==> config.mk <==
export PLATFORM = asap7
export DESIGN_NAME = instruction_fetch_controller
export DESIGN_NICKNAME = d
export VERILOG_FILES = /design/src/rtl/instruction_fetch_controller.sv
export SDC_FILE = /design/constraint.sdc
export NUM_CORES = 1
export LEC_CHECK = 0
export BUFFER_PORTS_ARGS = -buffer_cell BUFx2_ASAP7_75t_R
export CAP_MARGIN = 10
export CORE_UTILIZATION = 40
export CORNER = BC
export DETAILED_ROUTE_END_ITERATION = 8
export SETUP_SLACK_MARGIN = 40.0
export SYNTH_ARGS = -nofsm -noshare
export SYNTH_HDL_FRONTEND = slang
export SYNTH_SLANG_ARGS = --single-unit
==> constraint.sdc <==
# times in ps, capacitances in fF
create_clock -name clk -period 550 [get_ports clk]
set_input_delay 27.5 -clock clk [delete_from_list [all_inputs] [get_ports clk]]
set_output_delay 27.5 -clock clk [all_outputs]
set_load 2 [all_outputs]
==> src/rtl/instruction_fetch_controller.sv <==
`default_nettype none
// ============================================================================
//  Module      : instruction_fetch_controller
//  Description : Owns the fetch PC and drives a synchronous instruction
//                memory. Buffers {pc, instruction} pairs in a small FIFO for
//                the decode stage. Handles branch redirects by flushing the
//                FIFO and killing the in-flight read. A misaligned redirect
//                halts fetching and raises a sticky fault.
//  Revision    : 1.0 - initial release
// ============================================================================
module instruction_fetch_controller #(
    parameter logic [63:0] RESET_PC = 64'h0,
    parameter int          DEPTH    = 4,
    parameter logic [63:0] PC_STEP  = 64'd4
) (
    input  logic        clk,
    input  logic        reset,
    output logic [63:0] instructionAddress,
    output logic        imemReadEnable,
    input  logic [31:0] instruction,
    input  logic        branchTaken,
    input  logic [63:0] branchTarget,
    input  logic        decodeReady,
    output logic        instrValid,
    output logic [31:0] instrOut,
    output logic [63:0] pcOut,
    output logic        fetchFault,
    output logic [31:0] fetchedCount
);

    // Pointer width covers DEPTH entries; the count needs to reach DEPTH and
    // carries one extra bit so the occupancy sum (count + inflight) cannot
    // overflow before it is compared against DEPTH.
    localparam int               PTR_W     = $clog2(DEPTH);
    localparam int               CNT_W     = $clog2(DEPTH + 1) + 1;
    localparam logic [PTR_W-1:0] LAST_PTR  = PTR_W'(DEPTH - 1);
    localparam logic [CNT_W-1:0] DEPTH_CNT = CNT_W'(DEPTH);

    localparam logic [0:0] ST_RUN  = 1'b0;
    localparam logic [0:0] ST_HALT = 1'b1;

    logic [0:0]       r_state;
    logic [0:0]       w_state_next;

    logic [63:0]      r_pc;
    logic             r_inflight;
    logic [63:0]      r_inflight_pc;

    logic [63:0]      r_fifo_pc    [DEPTH];
    logic [31:0]      r_fifo_instr [DEPTH];
    logic [PTR_W-1:0] r_rd_ptr;
    logic [PTR_W-1:0] r_wr_ptr;
    logic [CNT_W-1:0] r_count;

    logic             r_fault;
    logic [31:0]      r_fetched;

    logic             w_misaligned;
    logic             w_valid;
    logic             w_pop;
    logic             w_push;
    logic             w_redirect;
    logic             w_issue;
    logic [CNT_W-1:0] w_occupancy;

    // Circular pointer advance that also works for non power-of-two depths.
    function automatic logic [PTR_W-1:0] ptr_inc(input logic [PTR_W-1:0] p);
        return (p == LAST_PTR) ? '0 : p + PTR_W'(1);
    endfunction

    assign w_misaligned = (branchTarget[1:0] != 2'b00);
    assign w_valid      = (r_count != '0);
    assign w_pop        = w_valid & decodeReady;
    // Returning read data is dropped when a redirect kills it this cycle.
    assign w_push       = r_inflight & ~w_redirect;

    // State register: RUN after reset, HALT is absorbing until reset.
    always_ff @(posedge clk) begin
        if (reset) begin
            r_state <= ST_RUN;
        end else begin
            r_state <= w_state_next;
        end
    end

    // Next state: only a misaligned redirect taken in RUN leaves RUN.
    always_comb begin
        w_state_next = r_state;
        if ((r_state == ST_RUN) && branchTaken && w_misaligned) begin
            w_state_next = ST_HALT;
        end
    end

    // FSM outputs: redirect and issue decisions. Issue reserves a FIFO slot
    // for the read already in flight so the buffer can never overflow.
    always_comb begin
        w_redirect  = 1'b0;
        w_issue     = 1'b0;
        w_occupancy = r_count + CNT_W'(r_inflight) - CNT_W'(w_pop);
        if ((r_state == ST_RUN) && !reset) begin
            w_redirect = branchTaken;
            w_issue    = !branchTaken && (w_occupancy < DEPTH_CNT);
        end
    end

    // PC and in-flight tracking; a redirect kills the outstanding read.
    always_ff @(posedge clk) begin
        if (reset) begin
            r_pc          <= RESET_PC;
            r_inflight    <= 1'b0;
            r_inflight_pc <= '0;
        end else if (w_redirect) begin
            r_inflight <= 1'b0;
            if (!w_misaligned) begin
                r_pc <= branchTarget;
            end
        end else begin
            r_inflight <= w_issue;
            if (w_issue) begin
                r_inflight_pc <= r_pc;
                r_pc          <= r_pc + PC_STEP;
            end
        end
    end

    // FIFO storage; contents are masked at the output while empty.
    always_ff @(posedge clk) begin
        if (w_push) begin
            r_fifo_pc[r_wr_ptr]    <= r_inflight_pc;
            r_fifo_instr[r_wr_ptr] <= instruction;
        end
    end

    // FIFO pointers and occupancy; redirect flushes everything.
    always_ff @(posedge clk) begin
        if (reset || w_redirect) begin
            r_rd_ptr <= '0;
            r_wr_ptr <= '0;
            r_count  <= '0;
        end else begin
            if (w_push) begin
                r_wr_ptr <= ptr_inc(r_wr_ptr);
            end
            if (w_pop) begin
                r_rd_ptr <= ptr_inc(r_rd_ptr);
            end
            r_count <= r_count + CNT_W'(w_push) - CNT_W'(w_pop);
        end
    end

    // Sticky fault and accepted-instruction counter; a pop in a redirect
    // cycle still counts because decode did take the entry.
    always_ff @(posedge clk) begin
        if (reset) begin
            r_fault   <= 1'b0;
            r_fetched <= '0;
        end else begin
            if (w_pop) begin
                r_fetched <= r_fetched + 32'd1;
            end
            if (w_redirect && w_misaligned) begin
                r_fault <= 1'b1;
            end
        end
    end

    assign instructionAddress = r_pc;
    assign imemReadEnable     = w_issue;
    assign instrValid         = w_valid;
    assign instrOut           = w_valid ? r_fifo_instr[r_rd_ptr] : 32'h0;
    assign pcOut              = w_valid ? r_fifo_pc[r_rd_ptr] : 64'h0;
    assign fetchFault         = r_fault;
    assign fetchedCount       = r_fetched;

endmodule
`default_nettype wire
-- Word-level counts from Yosys, hierarchy flattened
Memories as Yosys holds them, arrays and structs flattened. A register that Yosys moved wholly into a read port is not among the register bits.
Index checks and enable logic that the tools add are counted.
- memory bits (writable): 384
- flip-flop bits (word level): 171
- memories: 2
- output and inout port bits: 195
- bitwise gates (word level): 4
- add/sub/neg operators: 8
- muxes and demuxes: 15
- equality and inequality tests: 3
- order comparisons: 1
- reductions and logical operators: 14
- memories (memory ; words ; width ; rd ports ; clocked after Yosys merged registers in ; write ports ; line ; text):
    r_fifo_pc ; 4 ; 64 ; 1 ; 1 ; 1 ; 49 ; logic [63:0] r_fifo_pc [DEPTH];
    r_fifo_instr ; 4 ; 32 ; 1 ; 1 ; 1 ; 50 ; logic [31:0] r_fifo_instr [DEPTH];
- operator list (cell ; count):
    2-to-1 mux 64 bit ; 4
    adder 64 x 3 -> 64 bit, second input constant ; 1
    adder 32 x 1 -> 32 bit, second input constant ; 1
    2-to-1 mux 32 bit ; 1
    2-to-1 mux 2 bit ; 6
    adder 4 x 1 -> 4 bit ; 2
    subtractor 4 x 1 -> 4 bit ; 2
    logical AND 1 bit ; 5
    adder 2 x 1 -> 2 bit, second input constant ; 2
    equality test 2 bit, second input constant ; 2
    < comparator 4 x 3 -> 1 bit, second input constant ; 1
    2-to-1 mux 1 bit ; 4
    AND reduction 2 bit ; 2
    nonzero test 2 bit ; 2
    nonzero test 4 bit ; 1
    bitwise AND 1 bit ; 2
    zero test 1 bit ; 2
    inequality test 2 bit, second input constant ; 1
    NOT 1 bit ; 2
    OR reduction 2 bit ; 1
    logical OR 1 bit ; 1

-- Logic depth before layout (Yosys ltp)
Gate-level depths: netlist (run 1).
- depth in word-level cells: 8
- gate-level depth with buffers: 10
- mapped depth without buffers: 8

-- Least setup slack after synthesis (run 1)
Ideal clock, no wire load.
- kind: register to register
- from: register r_fetched[7], in the netlist fetchedCount[7]
- to: register r_fetched[30], in the netlist fetchedCount[30]
- cell stages (with the launch flop): 8
- setup slack: 288.1 ps
- period minus slack after synthesis: 261.9 ps
- data arrival time: 246.7 ps
- setup time: 15.2 ps
- path through: DFFHQNx1 -> OR5x1 -> OR5x1 -> OR5x1 -> BUFx3 -> OR5x1 -> OAI21x1 -> AND3x2
- word-level cells in the longest chain between the ends: 1
- ends and longest elaborated chain (item ; line ; text):
    from (decl) ; 56 ; logic [31:0] r_fetched;
    from (signal assigned) ; 159 ; r_fetched <= r_fetched + 32'd1;
    adder 32 x 1 -> 32 bit ; 159 ;
No other way between the ends.
A chain may end at the register's enable or synchronous reset.

==> results of run 1 <==
[worst max-delay path, cell delays in order (launching register included)]
cell and delay (ps):
DFFHQNx2 88, INVx3 86, OA211x2 76, OA21x2 20
BUFx2 17
[timing repair]
item                                    in CTS  in global routing
gates resized for setup                      0                  1
endpoints found under the setup margin       0                 53
endpoints found under the hold margin      200                  0
hold buffers                               359                  0
[flip-flops by register name, indices dropped and copies added, names as in the netlist, named ones only]
name                count
fetchedCount           32
r_inflight              1
r_fifo_instr          128
r_rd_ptr                2
r_wr_ptr                2
r_inflight_pc          64
r_fifo_pc             256
r_state                 1
r_count                 4
fetchFault              1
instructionAddress     64
[metal layers]
layer	routed length, um	GRT usage	vias up
M7	0	0	-
M6	0	0	0
M5	170	0.0124	0
M4	929	0.0254	196
M3	4620	0.207	1650
M2	3950	0.249	16200
M1	-	-	11300
[area by class of cell]
type	instances	area [sq um]
Tap cell	288	8.40
Clock buffer	47	13.0
Inverter	348	15.3
Timing Repair Buffer	690	51.4
Clock inverter	9	1.28
Multi-Input combinational cell	1917	191
Fill cell	4902	523
Sequential cell	557	162
[logic make-up (layout without fill, tap and decap cells)]
kind of cell / Yosys count / after routing / share of synthesized area
flip-flops: 557 / 557 / 0.418
AND/OR/NAND/NOR: 937 / 937 / 0.216
adder cells (fa/ha/maj): 1 / 1 / 0.000526
XOR/XNOR: 24 / 24 / 0.00995
AO/OA/AOI/OAI: 955 / 955 / 0.265
buffers and inverters: 618 / 1094 / 0.0905
[worst paths after layout]
kind | slack, ps | cells past startpoint | end | from
worst max-delay path | 90 | 4 | pcOut[18] | flop
worst min-delay path | 5 | 6 | instructionAddress[40]$_SDFFE_PP0P_ | branchTarget[40]
worst max register to register | 181 | 8 | instructionAddress[43]$_SDFFE_PP0P_ | r_count[0]$_SDFF_PP0_
worst min register to register | 40 | 1 | fetchedCount[22]$_SDFFE_PP0P_ | fetchedCount[22]$_SDFFE_PP0P_
[where the power goes]
group	switching (mW)	total [mW]	internal, mW
Combinational	0.497	1.21	0.717
Clock	0.574	1.26	0.683
Sequential	0.191	2.09	1.90
Total	1.26	4.56	3.30
[cells in the final DEF, fill, tap and decap left out, types with 21 or more instances in the layout]
master and count:
BUFx3 27, XNOR2x2 21, NOR2x1 87, BUFx16f 28, OR4x1 63, AO21x1 188, OR5x1 21, OR3x1 89
AND2x2 138, OA21x2 324, BUFx2 656, OAI21x1 30, NAND2x1 457, AOI21x1 68, INVx1 345, OA211x2 278
AND3x1 34, OR2x2 28, AO32x1 33, DFFHQNx1 555
[metrics by stage]
| stage | cell area, sq um | hold WS, ps | power, mW | setup WS (ps) |
|---|---|---|---|---|
| after global placement | 402 | 39.3 | 3.28 | 139 |
| after detailed placement | 402 | 39.8 | 3.29 | 147 |
| after floorplan | 388 | 31.1 | 3.06 | 288 |
| after CTS | 443 | 0.0888 | 4.58 | 58.7 |
| after global routing | 443 | 2.00 | 4.68 | 68.6 |
| final | 443 | 5.06 | 4.56 | 89.9 |
==> results.md, run 1 <==
* Syn Inst Count at 3092
* Synth Cell Area at around 400 sq um
* Core Rows at 115
* Top cell type's share of synthesized area at 0.418
* GPL Wtd Cong at around 0.58
* Hold Vio Cnt, Final at 0
* Syn_nets at 3193
* Synth area leaders: DFFHQNx1 42%, NAND2x1 10%, OA21x2 8.5%
* Final period util at 0.837
* Crit path launch type: flop
* Crit-path max FO at between 90 and 100
* Leak at a little under 300 nW
* Placed cell count at approximately 3400
* Routed WL per cell at around 2.5 um
* Vert. Die Dim at 33.2 um
* Nets@finish at around 3600
* H-tree lvl count at 1
* Post-layout util at 0.459
* DR pass1 iterations at 4
* Slew Limit Fails at 0
* Register area share after synthesis at 0.418
* Dominant synthesized flop cell: DFFHQNx1
* Via count at about 30000
* Yosys top cell by area: DFFHQNx1
* Most frequent cells after synthesis: 557 x DFFHQNx1, 458 x NAND2x1, 348 x INVx1
* Max_cap viols at 0
* Pin count of the biggest net entering global routing at 97
* CTS root buf: BUFx8
* Layout cell share with drive strength beyond 1 at 0.437
* Synth Register Bits at ~560
* Core ar. at a little under 1000 sq um
* Port Buf Inserts at ~290
* DRC Markers at 0
* Min Tclk post-route at about 460 ps
* Nature of the critical path endpoint: output pin
* Setup Skew at 9.69 ps
* Layout area overhead at 14.0%
* Ys async rst share at 0
* Die width at roughly 33 um
* Die area at 1100 sq um
* CTS Sinks at 557
* DP HPWL at between 6 and 7 mm
* Final setup fails at 0
* Syn avg cell area at approximately 0.13 sq um
* Setup TNS Final at 0 ps
* Most common cell in the netlist: DFFHQNx1
* Worst vdd ir at between 4000 and 5000 uV
* Number of global-route vias before repair at between 20000 and 30000
* Global-route wire length before repair at ~15 mm
* Total global routing overflow at 0
* Post-DRT Antenna Nets at 0
* Cell area power density at roughly 10000 nW/um^2
* Boundary Pins at 295
* Post-CTS setup buffer count at 0
* Slew @ Worst Pin at roughly 240 ps
* Reg clk slew, reported paths at about 15 ps
* Starting Density at 0.402
* Slew HR at 0.245
* CTS Buffer Depth at 3
* RSZ-0062 raised after global routing: no
* Skew-Pair Late Insertion Delay at between 80 and 90 ps
* Clock buffer count from CTS at 30
* Gr usage total at 0.102
* Crit Path Category: flop to output pin
* Hold Path Class: input port to flop
* CTS tree: built
* WP data required at about 520 ps
* Layout Cells excl Fill at 3856
* Vias per cell at 7.60
* WL final at 9.68 mm
* Antenna fix cells at 0
* Critical path arrival at 433 ps
* Synth warn at 1
* DR iter-0 viols at ~730
* Fmax at ~2.2 GHz
* Distinct cells, synth at 35
* Status: complete, no violations
Note: power is estimated with default switching activity, not from simulation.
==> run 2, diff against run 1 <==
Clock period 550 ps to 410 ps, I/O delays scaled along.
==> run 2 against run 1 <==
First-iteration DRC count increased by 6.4%. Wire length increased by 0.89%. Clock skew decreased by 0.99 ps. Clock-buffer cell count increased by 2. Final area increased by 1.3%. Largest power group unchanged. Register-to-register slack got worse by 110 ps. Critical endpoint is now imemReadEnable.
==> results.md, run 2 (synthesis results as in run 1) <==
* RR Endpoint: r_fifo_instr[2][30]$_DFFE_PP_
* WP data required at 390 ps
* Critical path arrival at roughly 330 ps
* Pin count of the biggest net entering global routing at approximately 120
* H-tree lvl count at 1
* Global-route wire length before repair at roughly 15 mm
* Post-route setup slack at about 57 ps
* Port Buf Inserts at roughly 290
* Hold Vio Cnt, Final at 0
* CTS resizes at 0
* Slew HR at 0.207
* Largest register FFs at 256
* Setup Skew at roughly 8.7 ps
* CTS Buffer Depth at 3
* Gr usage total at 0.103
* Max_cap viols at 0
* Most frequent cells in the layout: 721 x BUFx2, 555 x DFFHQNx1, 457 x NAND2x1, 345 x INVx1, 324 x OA21x2
* Slew Limit Fails at 0
* Min Tclk post-route at ~350 ps
* Core ar. at approximately 970 sq um
* Crit-path max FO at 39
* Starting Density at 0.402
* Design area at between 400 and 500 sq um
* Max stage delay on crit path at around 60 ps
* Largest regs: r_fifo_pc x256, r_fifo_instr x128
* RSZ-0062 raised after global routing: no
* Crit path to: imemReadEnable
* DR iter-0 viols at just under 800
* CTS root buf: BUFx8
* Reg clk slew, reported paths at roughly 17 ps
* DP Worst Slack at 99.5 ps
* Nets@finish at 3725
* Worst Hold Margin at between 3 and 4 ps
* Crit Path Category: flop to output pin
* R2R setup slack at ~68 ps
* Final period util at 0.861
* WL final at approximately 9.8 mm
* Boundary Pins at 295
* Post-DRT Antenna Nets at 0
* Die width at about 33 um
* Routed WL per cell at around 2.5 um
* Crit path launch type: flop
* Slowest CP cell: DFFHQNx1
* DP HPWL at around 6.4 mm
* Filler cells at just under 5000
* Leak at between 300 and 400 nW
* Setup TNS Final at 0 ps
* Layout Cells excl Fill at 3935
* Clock buffer count from CTS at 30
* Placed cell count at approximately 3500
* Total global routing overflow at 0
* DR pass1 iterations at 4
* Number of global-route vias before repair at 27000
* Hold Path Class: input port to flop
* CTS tree: built
* Layout area overhead at 15.5%
* Worst reg2reg path depth at 7
* Antenna fix cells at 0
* Largest reg by FF count: r_fifo_pc
* Vert. Die Dim at 33.2 um
* Layout cell share with drive strength beyond 1 at 0.449
* Slew @ Worst Pin at roughly 250 ps
* CTS Sinks at around 560
* DRC Markers at 0
* Final setup fails at 0
* Vias per cell at about 7.5
* Fmax at around 2.8 GHz
* Worst vdd ir at 5090 uV
* Worst setup path start: r_count[2]$_SDFF_PP0_
* Commonest non-fill, non-tap cell in the layout: BUFx2
* Cell area power density at 13500 nW/um^2
* Nature of the critical path endpoint: output pin
* Die area at 1100 sq um
* R2R Path Start: r_state$_SDFFE_PP0P_
* Via count at 29500
* Skew-Pair Late Insertion Delay at 80 ps
* GPL Wtd Cong at 0.573
* Core Rows at 115
* Cell area after placement at between 400 and 500 sq um
* CP Cell Sequence: OR4x1 -> OR3x1 -> AO31x2 -> OR2x2 -> INVx1 -> BUFx6f -> BUFx2
* Status: complete, no violations
run 2: cell count changes in the layout (fill, tap and decap cells not counted), sizes merged:
cell     delta
CKINVDC     -1
INV         -2
BUF        +82
run 2: worst min path at each step:
stage                                               end  slack [ps]  cells after the start                           from
floorplan                 r_fifo_instr[2][10]$_DFFE_PP_          24                      1                instruction[10]
global placement          fetchedCount[22]$_SDFFE_PP0P_          39                      1  fetchedCount[22]$_SDFFE_PP0P_
detailed placement         r_fifo_instr[2][5]$_DFFE_PP_          40                      2                 instruction[5]
CTS                        r_fifo_instr[1][8]$_DFFE_PP_        0.08                      6                 instruction[8]
global route        instructionAddress[18]$_SDFFE_PP0P_        0.01                      5               branchTarget[18]
finish              instructionAddress[36]$_SDFFE_PP0P_           4                      5               branchTarget[36]
run 2: per-layer routing:
metal / vias up / global-route usage / routed length, um / part of all wire
M1: 11400 / - / - / -
M2: 16200 / 0.249 / 3920 / 0.40
M3: 1684 / 0.210 / 4700 / 0.48
M4: 187 / 0.0255 / 970 / 0.099
M5: 0 / 0.0138 / 174 / 0.018
M6: 0 / 0 / 0 / 0
M7: - / 0 / 0 / 0
run 2: critical path, delay by kind of cell (launching register included):
kind / cells / cell delay (ps)
AND/OR/NAND/NOR: 3 / 90
flip-flops: 1 / 61
buffers and inverters: 3 / 57
AO/OA/AOI/OAI: 1 / 19
run 2: power breakdown:
part | switching [mW] | total (mW) | internal, mW
sequential | 0.248 | 2.79 | 2.55
clock | 0.755 | 1.63 | 0.873
combinational | 0.676 | 1.63 | 0.953
run 2: cell type report:
cell class                 count  area, sq um  area share
clock buffer                  49         12.6      0.0281
clock inverter                 6        0.802     0.00179
inverter                     348         15.3      0.0340
multi-input combinational   1917          191       0.426
tap                          288         8.40      0.0187
sequential                   557          162       0.362
timing repair buffer         770         58.2       0.130
run 2: repair_timing:
action / 4_1_cts / 5_1_grt
hold buffers: 422 / 0
hold endpoints to repair: 201 / 0
setup buffers: 0 / 1
setup endpoints to repair: 0 / 8
run 2: through the flow:
step	power [mW]	util
6_report	6.05	0.465
5_1_grt	6.22	0.465
4_1_cts	6.08	0.464
3_5_place_dp	4.40	0.419
3_3_place_gp	4.38	0.419
2_1_floorplan	4.11	-
==> run 3, diff against run 2 <==
==> constraint.sdc (replaced) <==
# times in ps, capacitances in fF
create_clock -name clk -period 407 [get_ports clk]
set_input_delay 61.05 -clock clk [delete_from_list [all_inputs] [get_ports clk]]
set_output_delay 61.05 -clock clk [all_outputs]
set_load 2 [all_outputs]
==> run 3 against run 2 <==
Worst hold slack gained 0.22 ps. First-iteration DRC count shrank 18%. Final area shrank 5.9%. Sequential cell count is the same. Non-clock buffer count shrank 373. Combinational power shrank 5%. Via count shrank 6.1%.
==> results.md, run 3 (synthesis results as in run 1) <==
* CTS root buf: BUFx8
* Hold Path Class: input port to flop
* Crit Path Category: flop to output pin
* Layout cell share with drive strength beyond 1 at 0.387
* Die width at between 30 and 40 um
* Hold depth at 3
* Slew @ Worst Pin at between 150 and 200 ps
* DP HPWL at ~6.5 mm
* Crit-path max FO at 60
* Setup Skew at around 10 ps
* Via count at 27700
* CTS Sinks at 557
* Post-layout util at 0.437
* Slowest CP cell: DFFHQNx3
* Critical path's top delay family: flip-flops
* Nets@finish at 3352
* Hold Vio Cnt, Final at 0
* Critical path arrival at approximately 300 ps
* M2 WL at roughly 3.8 mm
* RSZ-0062 raised after global routing: yes
* Layout area overhead at 8.69%
* DR pass1 iterations at 5
* CTS Buffer Depth at 3
* Antenna fix cells at 0
* Largest reg by FF count: r_fifo_pc
* Reg clk slew, reported paths at between 15 and 20 ps
* Core ar. at ~970 sq um
* Layout Cells excl Fill at between 3000 and 4000
* H-tree lvl count at 1
* Worst Hold Margin at 3.80 ps
* WP data required at ~350 ps
* Commonest non-fill, non-tap cell in the layout: DFFHQNx1
* Slew HR at 0.414
* Status: complete, no violations
* Gr usage total at 0.0991
* WL final at about 9.4 mm
* Most frequent cells in the layout: 552 x DFFHQNx1, 457 x NAND2x1, 345 x INVx1, 342 x BUFx2, 324 x OA21x2
* Critical path depth at 4
* Largest regs: r_fifo_pc x256, r_fifo_instr x128
* Worst reg2reg path depth at 6
* Leak at roughly 290 nW
* Global-route wire length before repair at 14.1 mm
* Design area at about 420 sq um
* Placed cell count at 3462
* Min Tclk post-route at between 300 and 400 ps
* CTS tree: built
* M3 wire length at 4.47 mm
* DRC Markers at 0
* Pwr Total at between 6 and 7 mW
* Max stage delay on crit path at 73 ps
* Core Rows at around 120
* Vias per cell at 7.79
* GPL Wtd Cong at between 0.5 and 0.6
* Final period util at 0.885
* Slew Limit Fails at 0
* Pin count of the biggest net entering global routing at 93
* Post-route setup slack at 46.8 ps
* Final setup fails at 0
* Skew-Pair Late Insertion Delay at a little under 80 ps
* Worst path bufs/invs at 2
* Total global routing overflow at 0
* Vert. Die Dim at 33.2 um
* Fmax at about 2.8 GHz
* Port Buf Inserts at slightly below 300
* Nature of the critical path endpoint: output pin
* Clock buffer count from CTS at 30
* M4 Wirelength at approximately 970 um
* Starting Density at 0.402
* DR iter-0 viols at 640
* Cell area power density at roughly 14000 nW/um^2
* Worst vdd ir at roughly 5800 uV
* CP Cell Sequence: BUFx6f -> OA211x2 -> OA21x2 -> BUFx2
* Setup TNS Final at 0 ps
* Number of global-route vias before repair at about 25000
* Crit path launch type: flop
* Routed WL per cell at 2.64 um
* Max_cap viols at 0
* DP Worst Slack at ~80 ps
* Cell area after placement at just over 400 sq um
* Largest register FFs at 256
* Post-DRT Antenna Nets at 0
* Boundary Pins at 295
* Die area at 1100 sq um
==> run 3: cell types whose count changed in the layout (fill, tap and decap cells not counted), moves of 3 or more <==
cell / previous run / this run
BUFx4f: 6 / 3
INVx3: 2 / 5
BUFx6f: 20 / 23
BUFx2: 721 / 342
DFFHQNx1: 555 / 552
DFFHQNx2: 1 / 4
BUFx3: 33 / 36
==> run 3: worst paths after layout <==
kind | from | end | slack, ps
worst max-delay path | flop | pcOut[32] | 47
worst min-delay path | branchTarget[40] | instructionAddress[40]$_SDFFE_PP0P_ | 4
worst max register to register | instructionAddress[2]$_SDFFE_PP0P_ | instructionAddress[59]$_SDFFE_PP0P_ | 85
worst min register to register | fetchedCount[22]$_SDFFE_PP0P_ | fetchedCount[22]$_SDFFE_PP0P_ | 41
==> run 3: final cells by class <==
class / instances / area [sq um]
clock buffer: 48 / 12.7
sequential: 557 / 163
inverter: 348 / 15.3
fill: 4681 / 544
tap: 288 / 8.40
clock inverter: 6 / 0.962
timing repair buffer: 397 / 31.3
multi-input combinational: 1917 / 191
==> run 3: power breakdown <==
part	switching (mW)	internal, mW
combinational	0.657	0.894
sequential	0.251	2.57
clock	0.750	0.894
==> run 3: worst min-delay path, cell delays in order <==
cell	delay, ps
BUFx2	13
AOI21x1	8
AOI221x1	11
==> run 3: repair_timing <==
item	in CTS	in global routing
endpoints found under the setup margin	55	70
hold endpoints to repair	134	5
hold buffers	38	5
cloned	0	0
pin swaps	0	15
setup buffers	0	2
gates resized for setup	7	2
==> run 3: routing by layer <==
layer | global-route usage | vias up | share of wire
M7 | 0 | - | 0
M6 | 0 | 0 | 0
M5 | 0.0128 | 0 | 0.017
M4 | 0.0319 | 198 | 0.10
M3 | 0.199 | 1580 | 0.47
M2 | 0.239 | 15300 | 0.41
M1 | - | 10700 | -
